<file path="src/rtl/gpio_pkg.sv">
// gpio_pkg: shared definitions for the GPIO bank.
//   - Register byte offsets within the 64-byte block (bits [1:0] are ignored by the decoder).
//   - Legal pin-count range and a helper that checks a candidate width against it.
package gpio_pkg;

    typedef logic [5:0] gpio_offset_t;

    localparam gpio_offset_t GPIO_DATA_IN    = 6'h00;
    localparam gpio_offset_t GPIO_DATA_OUT   = 6'h04;
    localparam gpio_offset_t GPIO_OUT_SET    = 6'h08;
    localparam gpio_offset_t GPIO_OUT_CLR    = 6'h0C;
    localparam gpio_offset_t GPIO_OUT_TGL    = 6'h10;
    localparam gpio_offset_t GPIO_DIR        = 6'h14;
    localparam gpio_offset_t GPIO_RISE_EN    = 6'h18;
    localparam gpio_offset_t GPIO_FALL_EN    = 6'h1C;
    localparam gpio_offset_t GPIO_IRQ_STATUS = 6'h20;

    localparam int unsigned GPIO_WIDTH_MIN = 1;
    localparam int unsigned GPIO_WIDTH_MAX = 32;

    function automatic bit gpio_width_legal(input int unsigned width);
        return (width >= GPIO_WIDTH_MIN) && (width <= GPIO_WIDTH_MAX);
    endfunction

endpackage

</file>
<file path="src/rtl/gpio_bank_if.sv">
// gpio_bank_if: data-memory bus slice seen by the GPIO bank.
//   MemWrite - write strobe, one cycle per access
//   MemRead  - read strobe; rdata is valid while it is high
//   addr     - byte offset within the block
//   wdata    - write data
//   rdata    - combinational read data, 0 when MemRead is low
// master = datapath side, slave = peripheral side.
interface gpio_bank_if #(
    parameter int unsigned DATA_WIDTH = 32
) ();

    logic                  MemWrite;
    logic                  MemRead;
    logic [5:0]            addr;
    logic [DATA_WIDTH-1:0] wdata;
    logic [DATA_WIDTH-1:0] rdata;

    modport master (
        output MemWrite,
        output MemRead,
        output addr,
        output wdata,
        input  rdata
    );

    modport slave (
        input  MemWrite,
        input  MemRead,
        input  addr,
        input  wdata,
        output rdata
    );

endinterface

</file>
<file path="src/rtl/gpio_sync.sv">
// gpio_sync: multi-flop synchroniser for asynchronous pin inputs.
//   clk   - sampling clock
//   reset - synchronous, active-high; clears every stage to 0
//   din   - asynchronous inputs, WIDTH bits
//   dout  - synchronised copy, STAGES cycles behind din
module gpio_sync #(
    parameter int unsigned WIDTH  = 8,
    parameter int unsigned STAGES = 2
) (
    input  logic             clk,
    input  logic             reset,
    input  logic [WIDTH-1:0] din,
    output logic [WIDTH-1:0] dout
);

    logic [WIDTH-1:0] stage_q [STAGES];

    always_ff @(posedge clk) begin
        if (reset) begin
            for (int i = 0; i < int'(STAGES); i++) begin
                stage_q[i] <= '0;
            end
        end else begin
            stage_q[0] <= din;
            for (int i = 1; i < int'(STAGES); i++) begin
                stage_q[i] <= stage_q[i-1];
            end
        end
    end

    assign dout = stage_q[STAGES-1];

endmodule

</file>
<file path="src/rtl/gpio_bank.sv">
// gpio_bank: memory-mapped GPIO peripheral on the data-memory bus.
//   clk           - single rising-edge clock
//   reset         - synchronous, active-high; bus accesses in a reset cycle are dropped
//   bus           - gpio_bank_if slave (MemWrite, MemRead, addr, wdata, rdata)
//   gpio_port_in  - asynchronous pin inputs
//   gpio_port_out - DATA_OUT masked by DIR
//   gpio_oe       - output enable, equal to DIR
//   irq           - level interrupt, OR of IRQ_STATUS
// Registers: DATA_IN (RO), DATA_OUT (RW), OUT_SET/CLR/TGL (WO, read 0), DIR, RISE_EN,
// FALL_EN (RW), IRQ_STATUS (RW1C). Only the low GPIO_WIDTH bits are stored.
module gpio_bank #(
    parameter int unsigned DATA_WIDTH  = 32,
    parameter int unsigned GPIO_WIDTH  = 8,
    parameter int unsigned SYNC_STAGES = 2
) (
    input  logic                  clk,
    input  logic                  reset,
    gpio_bank_if.slave            bus,
    input  logic [GPIO_WIDTH-1:0] gpio_port_in,
    output logic [GPIO_WIDTH-1:0] gpio_port_out,
    output logic [GPIO_WIDTH-1:0] gpio_oe,
    output logic                  irq
);

    import gpio_pkg::*;

    if (!gpio_width_legal(GPIO_WIDTH) || SYNC_STAGES < 2 || SYNC_STAGES > 3) begin : g_param_check
        $error("gpio_bank: GPIO_WIDTH or SYNC_STAGES out of range");
    end

    logic [GPIO_WIDTH-1:0] data_in;
    logic [GPIO_WIDTH-1:0] prev_q;
    logic [GPIO_WIDTH-1:0] rise;
    logic [GPIO_WIDTH-1:0] fall;
    logic [GPIO_WIDTH-1:0] irq_events;

    logic [GPIO_WIDTH-1:0] data_out_q,   data_out_d;
    logic [GPIO_WIDTH-1:0] dir_q,        dir_d;
    logic [GPIO_WIDTH-1:0] rise_en_q,    rise_en_d;
    logic [GPIO_WIDTH-1:0] fall_en_q,    fall_en_d;
    logic [GPIO_WIDTH-1:0] irq_status_q, irq_status_d;
    logic [GPIO_WIDTH-1:0] w1c_mask;

    gpio_offset_t          offset;
    logic [GPIO_WIDTH-1:0] wdata_g;
    logic [DATA_WIDTH-1:0] rdata_mux;
    logic                  unused_bus_bits;

    gpio_sync #(
        .WIDTH  (GPIO_WIDTH),
        .STAGES (SYNC_STAGES)
    ) u_sync (
        .clk   (clk),
        .reset (reset),
        .din   (gpio_port_in),
        .dout  (data_in)
    );

    assign offset          = {bus.addr[5:2], 2'b00};
    assign wdata_g         = bus.wdata[GPIO_WIDTH-1:0];
    // Byte-lane bits and wdata bits above the pin count carry no meaning here.
    assign unused_bus_bits = ^{bus.addr[1:0], bus.wdata};

    // Edge detect on the synchronised value against its one-cycle-delayed copy.
    assign rise       = data_in & ~prev_q;
    assign fall       = ~data_in & prev_q;
    assign irq_events = (rise & rise_en_q) | (fall & fall_en_q);

    always_comb begin
        data_out_d = data_out_q;
        dir_d      = dir_q;
        rise_en_d  = rise_en_q;
        fall_en_d  = fall_en_q;
        w1c_mask   = '0;
        if (bus.MemWrite) begin
            case (offset)
                GPIO_DATA_OUT:   data_out_d = wdata_g;
                GPIO_OUT_SET:    data_out_d = data_out_q | wdata_g;
                GPIO_OUT_CLR:    data_out_d = data_out_q & ~wdata_g;
                GPIO_OUT_TGL:    data_out_d = data_out_q ^ wdata_g;
                GPIO_DIR:        dir_d      = wdata_g;
                GPIO_RISE_EN:    rise_en_d  = wdata_g;
                GPIO_FALL_EN:    fall_en_d  = wdata_g;
                GPIO_IRQ_STATUS: w1c_mask   = wdata_g;
                default: ;
            endcase
        end
        // New events are ORed in after the clear so a same-cycle set beats the W1C.
        irq_status_d = (irq_status_q & ~w1c_mask) | irq_events;
    end

    always_ff @(posedge clk) begin
        if (reset) begin
            data_out_q   <= '0;
            dir_q        <= '0;
            rise_en_q    <= '0;
            fall_en_q    <= '0;
            irq_status_q <= '0;
            prev_q       <= '0;
        end else begin
            data_out_q   <= data_out_d;
            dir_q        <= dir_d;
            rise_en_q    <= rise_en_d;
            fall_en_q    <= fall_en_d;
            irq_status_q <= irq_status_d;
            prev_q       <= data_in;
        end
    end

    // Combinational read so a simultaneous write still returns the pre-write value.
    always_comb begin
        rdata_mux = '0;
        case (offset)
            GPIO_DATA_IN:    rdata_mux = DATA_WIDTH'(data_in);
            GPIO_DATA_OUT:   rdata_mux = DATA_WIDTH'(data_out_q);
            GPIO_DIR:        rdata_mux = DATA_WIDTH'(dir_q);
            GPIO_RISE_EN:    rdata_mux = DATA_WIDTH'(rise_en_q);
            GPIO_FALL_EN:    rdata_mux = DATA_WIDTH'(fall_en_q);
            GPIO_IRQ_STATUS: rdata_mux = DATA_WIDTH'(irq_status_q);
            default: ;
        endcase
    end

    assign bus.rdata     = bus.MemRead ? rdata_mux : '0;
    assign gpio_port_out = data_out_q & dir_q;
    assign gpio_oe       = dir_q;
    assign irq           = |irq_status_q;

endmodule

</file>
<file path="src/flat_wrapper.sv">
// flat-port wrapper written by rule: the top's interface ports become plain ports
module gpio_bank_flat import gpio_pkg::*;
#(
    parameter int unsigned DATA_WIDTH  = 32,
    parameter int unsigned GPIO_WIDTH  = 8,
    parameter int unsigned SYNC_STAGES = 2
)
  (clk, reset, gpio_port_in, gpio_port_out, gpio_oe, irq, bus_MemWrite, bus_MemRead, bus_addr, bus_wdata, bus_rdata);
  gpio_bank_if #(.DATA_WIDTH(DATA_WIDTH)) bus_i ();
  input  logic clk;
  input  logic reset;
  input  logic [GPIO_WIDTH-1:0] gpio_port_in;
  output logic [GPIO_WIDTH-1:0] gpio_port_out;
  output logic [GPIO_WIDTH-1:0] gpio_oe;
  output logic irq;
  input wire logic [$bits(bus_i.MemWrite)-1:0] bus_MemWrite;
  input wire logic [$bits(bus_i.MemRead)-1:0] bus_MemRead;
  input wire logic [$bits(bus_i.addr)-1:0] bus_addr;
  input wire logic [$bits(bus_i.wdata)-1:0] bus_wdata;
  output wire logic [$bits(bus_i.rdata)-1:0] bus_rdata;
  assign bus_i.MemWrite = bus_MemWrite;
  assign bus_i.MemRead = bus_MemRead;
  assign bus_i.addr = bus_addr;
  assign bus_i.wdata = bus_wdata;
  assign bus_rdata = bus_i.rdata;
  gpio_bank #(.DATA_WIDTH(DATA_WIDTH), .GPIO_WIDTH(GPIO_WIDTH), .SYNC_STAGES(SYNC_STAGES)) u_core (.clk(clk), .reset(reset), .bus(bus_i), .gpio_port_in(gpio_port_in), .gpio_port_out(gpio_port_out), .gpio_oe(gpio_oe), .irq(irq));
endmodule
</file>
<file path="config.mk">
export PLATFORM = ihp-sg13g2
export DESIGN_NAME = gpio_bank_flat
export DESIGN_NICKNAME = d
export VERILOG_FILES = /design/src/rtl/gpio_pkg.sv /design/src/rtl/gpio_bank_if.sv /design/src/rtl/gpio_sync.sv /design/src/rtl/gpio_bank.sv /design/src/flat_wrapper.sv
export SDC_FILE = /design/constraint.sdc
export NUM_CORES = 1
export LEC_CHECK = 0
export BUFFER_PORTS_ARGS = -buffer_cell sg13g2_buf_2
export CAP_MARGIN = 20
export CORE_MARGIN = 35
export CORE_UTILIZATION = 40
export CTS_BUF_LIST = sg13g2_buf_16
export CTS_CLUSTER_SIZE = 7
export DETAILED_ROUTE_END_ITERATION = 10
export PLACE_DENSITY = 0.77
export SLEW_MARGIN = 20
export SYNTH_ARGS = -nofsm -noshare
export SYNTH_HDL_FRONTEND = slang
export SYNTH_SLANG_ARGS = --single-unit
</file>
<file path="constraint.sdc">
create_clock -name clk -period 0.86 [get_ports clk]
set_input_delay 0.086 -clock clk [delete_from_list [all_inputs] [get_ports clk]]
set_output_delay 0.086 -clock clk [all_outputs]
set_load 0.03 [all_outputs]
</file>
# --- Word-level counts from Yosys, hierarchy flattened ---
# Memory sizes are Yosys's and may differ from the RTL's.
# Index checks and enable logic that the tools add are counted.
totals:
  register_bits: 48
  ramBits: 16
  in_bits: 50
  output_inout_bits: 49
  word_cells: 49
  n_memories: 1
classes:
  n_eq_ne: 8
  muxes: 10
  bitwise: 17
  reduce_logical: 7
memory_table:
  columns: ["memory", "words", "word_bits", "rd", "rd_ports_with_merged_regs", "write_ports", "line_no", "text"]
  rows:
  - ["u_core.u_sync.stage_q", 2, 8, 2, 0, 2, "gpio_sync.sv:16", "logic [WIDTH-1:0] stage_q [STAGES];"]
op_table:
  columns: ["op", "n"]
  rows:
  - ["AND 8 bit", 7]
  - ["one-hot mux 8 bit (6 select lines)", 1]
  - ["2-to-1 mux 8 bit", 5]
  - ["NOT 8 bit", 4]
  - ["one-hot mux 8 bit (4 select lines)", 1]
  - ["bitwise OR 8 bit", 3]
  - ["== test 4 x 3 -> 1 bit (second input constant)", 4]
  - ["== test 4 x 2 -> 1 bit (second input constant)", 2]
  - ["AND reduction 2 bit", 4]
  - ["OR reduction 8 bit", 1]
  - ["XOR 8 bit", 1]
  - ["zero test 6 bit", 1]
  - ["== test 4 x 1 -> 1 bit (second input constant)", 1]
  - ["== test 4 bit (second input constant)", 1]
  - ["nonzero test 4 bit", 1]
  - ["2-to-1 mux 1 bit", 3]
  - ["bitwise OR 1 bit", 2]

# --- Logic depth before layout (Yosys ltp) ---
# Gate-level depths: netlist of the first run.
logic_depth:
  ltp_word: 6
  ltp_mapped: 7
  mapped_depth_nobuf: 5

# --- By module ---
# A second synthesis of the first run with hierarchy kept.
unflattened:
  hier_cells: 417
  area_unflattened_um2: 6438.7
modules_own_cells:
  columns: ["module", "instances", "cells_per_inst", "area_each_um2", "seq_area_each_um2"]
  rows:
  - ["gpio_bank", 1, 375, 5362.7, 2351.5]
  - ["gpio_sync", 1, 42, 1075.9, 783.8]

# --- Least setup slack after synthesis of the first run ---
# OpenSTA, ideal clock, no wires.
synth_timing:
  path_kind: "input -> output"
  from: "input bus_addr[5]"
  to: "output bus_rdata[6]"
  t_arrival_ps: 896
  t_required_ps: 774
  setup_slack_ps: -122
  path_stages: 5
  n_path_buf: 2
  cell_sequence: "buf_2 -> buf_4 -> nor3_1 -> a221oi_1 -> nor2b_1"
synth_between:
  elab_chain_len: 3
  elab_cells_between_ends: 8
  cone_classes: "5 x eq/ne; 2 x mux; 1 x reduce/logical"
synth_rtl:
  columns: ["item", "line_no", "text"]
  rows:
  - ["from (decl)", "flat_wrapper.sv:18", "input wire logic [$bits(bus_i.addr)-1:0] bus_addr;"]
  - ["== test 4 bit, or another cell as far along", "gpio_bank.sv:113", "case (offset)"]
  - ["one-hot mux 8 bit (6 select lines) (*)", "gpio_bank.sv:113", null]
  - ["2-to-1 mux 8 bit (*)", "gpio_bank.sv:124", "assign bus.rdata = bus.MemRead ? rdata_mux : '0;"]
  - ["to (decl)", "flat_wrapper.sv:20", "output wire logic [$bits(bus_i.rdata)-1:0] bus_rdata;"]
# Mark *: on every way between the ends. The rest lies on a longest branch, timed or not.

# --- Worst setup path in the final report of the first run ---
layout_timing:
  from: "register u_core.data_out_q[1]"
  to: "output bus_rdata[1]"
layout_between:
  elab_chain_len: 2
layout_rtl:
  columns: ["item", "line_no", "text"]
  rows:
  - ["from (decl)", "gpio_bank.sv:37", "logic [GPIO_WIDTH-1:0] data_out_q, data_out_d;"]
  - ["from (signal assigned)", "gpio_bank.sv:101", "data_out_q <= data_out_d;"]
  - ["one-hot mux 8 bit (6 select lines)", "gpio_bank.sv:113", null]
  - ["2-to-1 mux 8 bit", "gpio_bank.sv:124", null]
# Every way passes these cells.

==> flow_metrics.tcl, run 1 <==
set metrics [dict create \
    regArea_mm2 0.00319 \
    finalSetupViolCount 9 \
    top_layer_used "Metal4" \
    synth_top_area_share_pct 50.0 \
    cp_num_buf_inv 2 \
    synth_cells 409 \
    initial_core_util_pct 41.6 \
    synth_ff_type "dfrbpq_1" \
    post-route-period-util_pct 123 \
    root_buffer "buf_16" \
    overflow 0 \
    cp_max_fo 2 \
    crit_path_cell_trace "inv_2 > o21ai_1 > a22oi_1 > o21ai_1 > and2_1 > buf_8" \
    drv_fanout 1 \
    vias_per_cell 5.49 \
    core_mm2 0.0151 \
    ys_top_cells_by_area "dfrbpq_1 50%, nor2b_1 7.2%, a21oi_1 6.4%" \
    gp_congestion 0.526 \
    rsz0062_at_grt "yes" \
    synth-seq-cells 64 \
    p_sw_share_pct 16.2 \
    comb_power_share_pct 6.6 \
    min_path_cells 2 \
    hold_violations 0 \
    worstSetupPathType "reg2out" \
    worstSetupEndpointType "output pin" \
    grt_pass1_vias 3251 \
    reg2reg_depth 5 \
    drc 0 \
    worst_path_max_delay_cell "dfrbpq_2" \
    multi_input_area_mm2 0.00285 \
    arrival_ns 0.97 \
    cts.sinks 64 \
    first_pass_iters 4 \
    ios 99 \
    clock_skew_ns 0.0130 \
    synth_sequential_area_ratio_pct 50.0 \
    cts_tree "done" \
    clk_path_buf_depth 2 \
    clock_power_share_pct 45.1 \
    rr_startpoint "u_core.data_out_q[2]" \
    p_switching_mw 1.40 \
    worstHoldPathType "in2reg" \
    hold_end "u_core.u_sync.stage_q[0][0]" \
    slew_headroom_pct 89.6 \
    cts_buffers 17 \
    p_int_mw 7.20 \
    seqPwrFrac_pct 48.3 \
    cpMostUsedCell "o21ai_1" \
    fillCellCount 777 \
    num_rows 32 \
    cts.clk_slew.worst_paths_ns 0.02 \
    syn_area_mm2 0.00627 \
    startpoint "u_core.data_out_q[1]" \
    final_cells 599 \
    reg2reg_to "u_core.data_out_q[2]" \
    drive_gt1_share_pct 27.7 \
    wl_mm 15.6 \
    yosysTopAreaCell "dfrbpq_1" \
    yosysWarnings 1 \
    vias 3290 \
    yosysMostFrequentCell "dfrbpq_1" \
    diodes 0 \
    track_usage_pct 5.26 \
    fin_crit_ns 1.05 \
    power.density_mw_per_mm2 955 \
    grt_pass1_wl_mm 22.8 \
    fp.dieW_um 195 \
    worstMarginPinSlew_ns 0.261 \
    crit_family "compound AO/OA/AOI/OAI gates" \
    post_synth.cell_area_avg_um2 15.3 \
    p_leak_nw 452 \
    wl_metal3_mm 6.45 \
    fin_area_mm2 0.00900 \
    violations "fanout limit, setup timing" \
    start_kind "register" \
    wl_metal4_um 922 \
    port_buffers 48 \
    die_h_um 195 \
    design.die.area_mm2 0.0381 \
    max_freq_mhz 948 \
    worst_slack_ns -0.195 \
    antenna_found_initial 0 \
    grt_max_degree 17 \
    crit_required_ns 0.77 \
    areaGrowthSynthToFinish_pct 43.4 \
    cp_slowest_stage_delay_ns 0.18 \
    peakVddDrop_uv 13000 \
    slew_viol_final 0 \
    nNetsFinal 651 \
    synth_cell_types 30 \
    r2r_slack_ns 0.13 \
    htree_levels 4 \
    wl_metal2_mm 8.21 \
    drtIter0Drc 153 \
    placed_area_mm2 0.00753 \
    insertion_delay_ns 0.21 \
    nWellTaps 0 \
    hpwl_mm 11.5 \
    place_ws_ns -0.149 \
    placedCellCount 554 \
    status "complete, but fails checks" \
    drv_cap 0 \
    wl_per_cell_um 26.0 \
    hold_start "gpio_port_in[0]" \
    antenna_left 0 \
    synthTopCellsByCount "64 x dfrbpq_1, 50 x nor2b_1, 45 x nand2_1, 44 x a21oi_1, 38 x buf_1" \
]
## sequential cells by signal, indices dropped and copies added, names as in the netlist
name,flops
u_core.data_out_q,8
u_core.u_sync.stage_q,16
u_core.fall_en_q,8
u_core.prev_q,8
u_core.irq_status_q,8
u_core.rise_en_q,8
u_core.gpio_oe,8
## timing repair
action,CTS,global route
gates resized for setup,67,25
hold buffers,0,2
endpoints found under the hold margin,0,2
pin swaps,18,17
setup endpoints to repair,9,13
setup buffers,15,11
## power groups by stage
stage / Combinational, mW / Sequential [mW] / Clock, mW
6_report: 0.567 / 4.16 / 3.87
5_1_grt: 0.617 / 4.16 / 4.04
4_1_cts: 0.508 / 4.15 / 3.93
3_5_place_dp: 0.472 / 4.17 / 0
3_3_place_gp: 0.463 / 4.17 / 0
2_1_floorplan: 0.327 / 4.17 / 0
## worst max path at each step
stage	cells past startpoint	slack, ns	end
3_3_place_gp	9	-0.12	bus_rdata[1]
6_report	6	-0.19	bus_rdata[1]
3_5_place_dp	8	-0.15	u_core.data_out_q[4]
5_1_grt	6	-0.29	bus_rdata[1]
2_1_floorplan	7	-0.04	u_core.rise_en_q[5]
4_1_cts	4	-0.17	bus_rdata[6]
## cell type report
class | count | area share, %
Clock buffer | 17 | 8.57
Inverter | 9 | 0.625
Multi-Input combinational cell | 288 | 31.7
Sequential cell | 64 | 35.4
Tie cell | 88 | 7.10
Timing Repair Buffer | 133 | 16.6
## routing by layer
| metal | vias to the layer above | global-route usage [%] |
|---|---|---|
| Metal1 | 1698 | - |
| Metal2 | 1444 | 13.3 |
| Metal3 | 148 | 8.09 |
| Metal4 | 0 | 0.246 |
| Metal5 | - | 0 |
## placed cells by master (no fill, tap or decap), types with 6 or more instances in the layout
cell type,count
nor2b_2,8
nor2b_1,44
nand2b_1,15
buf_16,19
a22oi_1,18
buf_8,19
o21ai_1,30
nor3_2,11
buf_2,53
dfrbpq_1,35
and2_1,19
dfrbpq_2,29
tiehi,64
buf_1,53
tielo,24
mux2_1,8
nand3_1,17
a21oi_1,41
nor2_2,7
nand2_1,43
nor2_1,6
## stage by stage
step / utilization (%) / setup TNS (ns) / total power, mW / hold slack (ns)
global route: 59.6 / -2.09 / 8.82 / 0.0109
finish: 59.6 / -1.09 / 8.60 / 0.0250
detailed placement: 49.9 / -4.86 / 4.65 / 0.242
floorplan: - / -0.574 / 4.49 / 0.176
global placement: 49.9 / -3.67 / 4.63 / 0.241
CTS: 57.9 / -0.944 / 8.59 / 0.00799
## cell families (layout without fill, tap and decap cells)
kind of cell,Yosys count,count (layout),share of synthesized area (%)
AND/OR/NAND/NOR,184,184,25.7
other,2,88,0.231
XOR/XNOR,1,1,0.231
multiplexers,8,8,2.31
flip-flops,64,64,50.0
buffers and inverters,55,159,7.06
AO/OA/AOI/OAI,95,95,14.4
Power figures use the tool's default switching activity.
==> run 2, diff against run 1 <==
CTS_CLUSTER_DIAMETER = 60   (was not set)
SKIP_LAST_GASP = 1   (was not set)
==> run 2 against run 1 <==
  * The run still ends with fanout limit, setup timing unresolved
  * Hold slack about the same
  * Final cell count unchanged
  * Wire length about the same
  * Critical endpoint unchanged
  * Maximum frequency fell by 0.85%
  * Count of clock-buffer cells in the layout unchanged
  * Clock power about the same
  * Clock skew hardly changed
  * Global-route usage unchanged
  * Sequential share of layout area barely moved
  * Largest power group unchanged
==> flow_metrics.tcl, run 2 (synthesis results as in run 1) <==
set metrics [dict create \
    core_mm2 0.0151 \
    place_ws_ns -0.149 \
    holdWs_ns 0.0251 \
    vias_per_cell 5.48 \
    initial_core_util_pct 41.6 \
    cts.clk_slew.worst_paths_ns 0.02 \
    hold_violations 0 \
    clock_power_share_pct 45.1 \
    cp_slowest_stage_delay_ns 0.18 \
    violations "fanout limit, setup timing" \
    drtIter0Drc 134 \
    wl_mm 15.6 \
    r2r_slack_ns 0.13 \
    slew_headroom_pct 89.6 \
    antenna_left 0 \
    status "complete, but fails checks" \
    drive_gt1_share_pct 27.4 \
    clk_path_buf_depth 2 \
    p_leak_nw 452 \
    final_util_pct 59.6 \
    slew_viol_final 0 \
    cts_tree "done" \
    cts.sinks 64 \
    top_register "u_core.u_sync.stage_q" \
    first_pass_iters 4 \
    track_usage_pct 5.26 \
    worstSetupEndpointType "output pin" \
    p_total_mw 8.60 \
    comb_power_share_pct 6.6 \
    wl_metal2_mm 8.34 \
    post-route-period-util_pct 124 \
    cts_buffers 17 \
    num_rows 32 \
    insertion_delay_ns 0.21 \
    largest_register_ff_count 16 \
    placed_area_mm2 0.00753 \
    power.density_mw_per_mm2 956 \
    fin_area_mm2 0.00899 \
    ios 99 \
    cpMostUsedCell "o21ai_1" \
    htree_levels 4 \
    p_sw_share_pct 16.3 \
    diodes 0 \
    nWellTaps 0 \
    worstMarginPinSlew_ns 0.260 \
    fin_crit_ns 1.06 \
    grt_max_degree 17 \
    clock_skew_ns 0.0129 \
    cp_max_fo 2 \
    grt_pass1_wl_mm 22.8 \
    max_freq_mhz 940 \
    finalSetupViolCount 9 \
    areaGrowthSynthToFinish_pct 43.3 \
    wl_metal3_mm 6.40 \
    drv_fanout 1 \
    overflow 0 \
    layout_common_cells "64 x tiehi, 53 x buf_2, 53 x buf_1" \
    rsz0062_at_grt "yes" \
    p_int_mw 7.20 \
    drv_cap 0 \
    crit_required_ns 0.77 \
    vias 3284 \
    crit_path_cell_trace "inv_2 > o21ai_1 > a22oi_1 > o21ai_1 > and2_1 > buf_8" \
    worstSetupPathType "reg2out" \
    layout_commonest_cell "tiehi" \
    peakVddDrop_uv 13000 \
    nNetsFinal 651 \
    start_kind "register" \
    worstHoldPathType "in2reg" \
    port_buffers 48 \
    seqPwrFrac_pct 48.3 \
    root_buffer "buf_16" \
    die_h_um 195 \
    wl_metal4_um 842 \
    design.die.area_mm2 0.0381 \
    worst_slack_ns -0.204 \
    wl_per_cell_um 26.0 \
    worst_path_max_delay_cell "dfrbpq_2" \
    grt_pass1_vias 3251 \
    fp.dieW_um 195 \
    arrival_ns 0.98 \
    p_switching_mw 1.40 \
    gp_congestion 0.526 \
    drc 0 \
    hpwl_mm 11.5 \
    antenna_found_initial 0 \
]
run 2: changes by cell type in the layout (fill, tap and decap cells not counted):
cell / before / now
dfrbpq_2: 29 / 27
dfrbpq_1: 35 / 37
run 2: worst max-delay path: cells and delay by family (launching register included):
kind            cells  cell delay, ns
compound gates      3            0.30
flops               1            0.18
simple gates        1            0.14
buf+inv             2            0.12
run 2: cell type report:
| cell class | instances | area [um^2] |
|---|---|---|
| inverter | 9 | 56.2 |
| clock buffer | 17 | 771 |
| fill | 779 | 6100 |
| tie | 88 | 639 |
| timing repair buffer | 133 | 1500 |
| sequential | 64 | 3180 |
| multi-input combinational | 288 | 2850 |
run 2: worst paths after layout:
kind | start | to | depth (start not counted)
worst min register to register | u_core.u_sync.stage_q[0][4] | u_core.u_sync.stage_q[0][12] | 1
worst max register to register | u_core.data_out_q[2] | u_core.data_out_q[2] | 5
worst max-delay path | u_core.data_out_q[1] | bus_rdata[1] | 6
worst min-delay path | gpio_port_in[0] | u_core.u_sync.stage_q[0][0] | 2
run 2: per-stage QoR:
step / TNS (ns) / std cells
after floorplan: -0.574 / 495
after global placement: -3.67 / 554
after detailed placement: -4.86 / 554
after CTS: -0.955 / 586
after global routing: -2.10 / 599
final: -1.12 / 599
run 2: power groups by stage:
stage	clock network (mW)	registers, mW	logic (mW)
CTS	3.93	4.15	0.508
detailed placement	0	4.17	0.472
global placement	0	4.17	0.463
finish	3.88	4.15	0.568
global route	4.04	4.16	0.617
floorplan	0	4.17	0.327
run 2: per-layer routing:
| metal | vias up | share of wire (%) | track usage [%] |
|---|---|---|---|
| Metal4 | 2 | 5.4 | 0.246 |
| Metal1 | 1698 | - | - |
| Metal3 | 138 | 41 | 8.09 |
| Metal2 | 1446 | 54 | 13.3 |
| Metal5 | - | 0.019 | 0 |
run 2: timing repair:
| action | 4_1_cts | 5_1_grt |
|---|---|---|
| gates resized for setup | 66 | 24 |
| endpoints found under the setup margin | 9 | 13 |
| pin swaps | 18 | 16 |
| hold buffers | 0 | 2 |
| gates cloned | 0 | 0 |
| hold endpoints to repair | 0 | 2 |
| setup buffers | 15 | 11 |
==> run 3, diff against run 2 <==
BUFFER_PORTS_ARGS = -buffer_cell sg13g2_buf_4   (was -buffer_cell sg13g2_buf_2)
==> run 3 against run 2 <==
  * The flow still finishes with violations (fanout limit, setup timing)
  * Clock skew increased by 0.0035 ns
  * Critical path depth unchanged
  * Hold slack improved by 0.0073 ns
  * Register-to-register slack about the same
  * Utilization decreased by 0.19 points
  * Final cell count decreased by 2.2%
  * Sequential share of layout area increased by 0.11 points
  * Largest cell class unchanged
==> flow_metrics.tcl, run 3 (synthesis results as in run 1) <==
set metrics [dict create \
    ios 99 \
    diodes 0 \
    htree_levels 4 \
    p_total_mw 8.58 \
    nWellTaps 0 \
    arrival_ns 0.93 \
    overflow 0 \
    areaGrowthSynthToFinish_pct 42.9 \
    hold_start "gpio_port_in[7]" \
    p_int_mw 7.20 \
    root_buffer "buf_16" \
    finalSetupViolCount 9 \
    num_rows 32 \
    wl_metal4_um 908 \
    clock_power_share_pct 45.1 \
    fin_crit_ns 1.01 \
    hpwl_mm 11.7 \
    cts.clk_slew.worst_paths_ns 0.02 \
    peakVddDrop_uv 29500 \
    start_kind "register" \
    max_freq_mhz 987 \
    grt_max_degree 17 \
    crit_required_ns 0.77 \
    port_buffers 48 \
    worst_path_max_delay_cell "dfrbpq_2" \
    wl_mm 15.2 \
    initial_core_util_pct 41.6 \
    worst_slack_ns -0.153 \
    vias_per_cell 5.45 \
    grt_pass1_wl_mm 23.0 \
    worstHoldPathType "in2reg" \
    largest_register_ff_count 16 \
    status "complete, but fails checks" \
    cts_tree "done" \
    drv_fanout 1 \
    antenna_found_initial 0 \
    clock_skew_ns 0.0164 \
    worstSetupPathType "reg2out" \
    cp_slowest_stage_delay_ns 0.18 \
    fp.dieW_um 195 \
    violations "fanout limit, setup timing" \
    setup_tns_ns -0.898 \
    slew_headroom_pct 90.1 \
    vias 3195 \
    grt_pass1_vias 3174 \
    rsz0062_at_grt "yes" \
    crit_path_cell_trace "inv_2 > o21ai_1 > a22oi_1 > o21ai_1 > and2_1 > buf_8" \
    die_h_um 195 \
    comb_power_share_pct 6.4 \
    p_sw_share_pct 16.1 \
    r2r_slack_ns 0.12 \
    power.density_mw_per_mm2 958 \
    p_switching_mw 1.39 \
    hold_violations 0 \
    drc 0 \
    cts.sinks 64 \
    slew_viol_final 0 \
    startpoint "u_core.data_out_q[1]" \
    cpMostUsedCell "o21ai_1" \
    track_usage_pct 5.36 \
    first_pass_iters 4 \
    drive_gt1_share_pct 25.9 \
    p_leak_nw 451 \
    layout_commonest_cell "tiehi" \
    crit_family "compound AO/OA/AOI/OAI gates" \
    design.die.area_mm2 0.0381 \
    cp_num_buf_inv 2 \
    gp_congestion 0.526 \
    drtIter0Drc 122 \
    worstMarginPinSlew_ns 0.249 \
    clk_path_buf_depth 2 \
    nNetsFinal 638 \
    insertion_delay_ns 0.22 \
    wl_metal2_mm 8.08 \
    core_mm2 0.0151 \
    layout_common_cells "64 x tiehi, 45 x nor2b_1, 44 x a21oi_1" \
    rr_startpoint "u_core.data_out_q[2]" \
    seqPwrFrac_pct 48.4 \
    worstSetupEndpointType "output pin" \
    cts_buffers 17 \
    top_register "u_core.u_sync.stage_q" \
    cp_max_fo 2 \
    antenna_left 0 \
    drv_cap 0 \
    wl_metal3_mm 6.24 \
    wl_per_cell_um 26.0 \
    post-route-period-util_pct 118 \
]
run 3: layout make-up:
class	instances	area [um^2]
tie	88	639
inverter	9	56.2
timing repair buffer	120	1500
clock buffer	17	771
multi-input combinational	288	2810
fill	799	6130
sequential	64	3180
run 3: what timing repair did:
action,in CTS,in global routing
setup buffers,7,5
pin swaps,14,14
gates resized for setup,47,13
setup endpoints to repair,9,9
hold buffers,0,7
hold endpoints to repair,0,7
run 3: power by group through the flow:
| stage | logic [mW] | registers [mW] | clock network (mW) |
|---|---|---|---|
| 2_1_floorplan | 0.327 | 4.17 | 0 |
| 3_3_place_gp | 0.481 | 4.17 | 0 |
| 3_5_place_dp | 0.490 | 4.18 | 0 |
| 4_1_cts | 0.509 | 4.16 | 3.93 |
| 5_1_grt | 0.605 | 4.16 | 4.06 |
| 6_report | 0.553 | 4.16 | 3.87 |
run 3: through the flow:
| step | cells | cell area, um^2 | utilization [%] | hold slack [ns] | setup WS [ns] |
|---|---|---|---|---|---|
| after detailed placement | 550 | 7730 | 51.2 | 0.241 | -0.125 |
| final | 586 | 8960 | 59.4 | 0.0324 | -0.153 |
| after global routing | 586 | 8960 | 59.4 | 0.00173 | -0.248 |
| after CTS | 574 | 8760 | 58.1 | 0.000484 | -0.187 |
| after floorplan | 495 | 6950 | - | 0.176 | -0.0438 |
| after global placement | 550 | 7730 | 51.2 | 0.240 | -0.0980 |
run 3: layer usage:
| metal | GRT usage, % | part of all wire (%) | up-vias |
|---|---|---|---|
| Metal1 | - | - | 1675 |
| Metal5 | 0 | 0 | - |
| Metal4 | 0.190 | 6.0 | 0 |
| Metal2 | 13.7 | 53 | 1388 |
| Metal3 | 8.12 | 41 | 132 |
run 3: final timing paths:
path / endpoint / depth (start not counted)
setup / recovery: bus_rdata[1] / 6
setup reg to reg: u_core.data_out_q[2] / 5
hold / removal: u_core.u_sync.stage_q[0][7] / 2
hold reg to reg: u_core.u_sync.stage_q[0][9] / 1
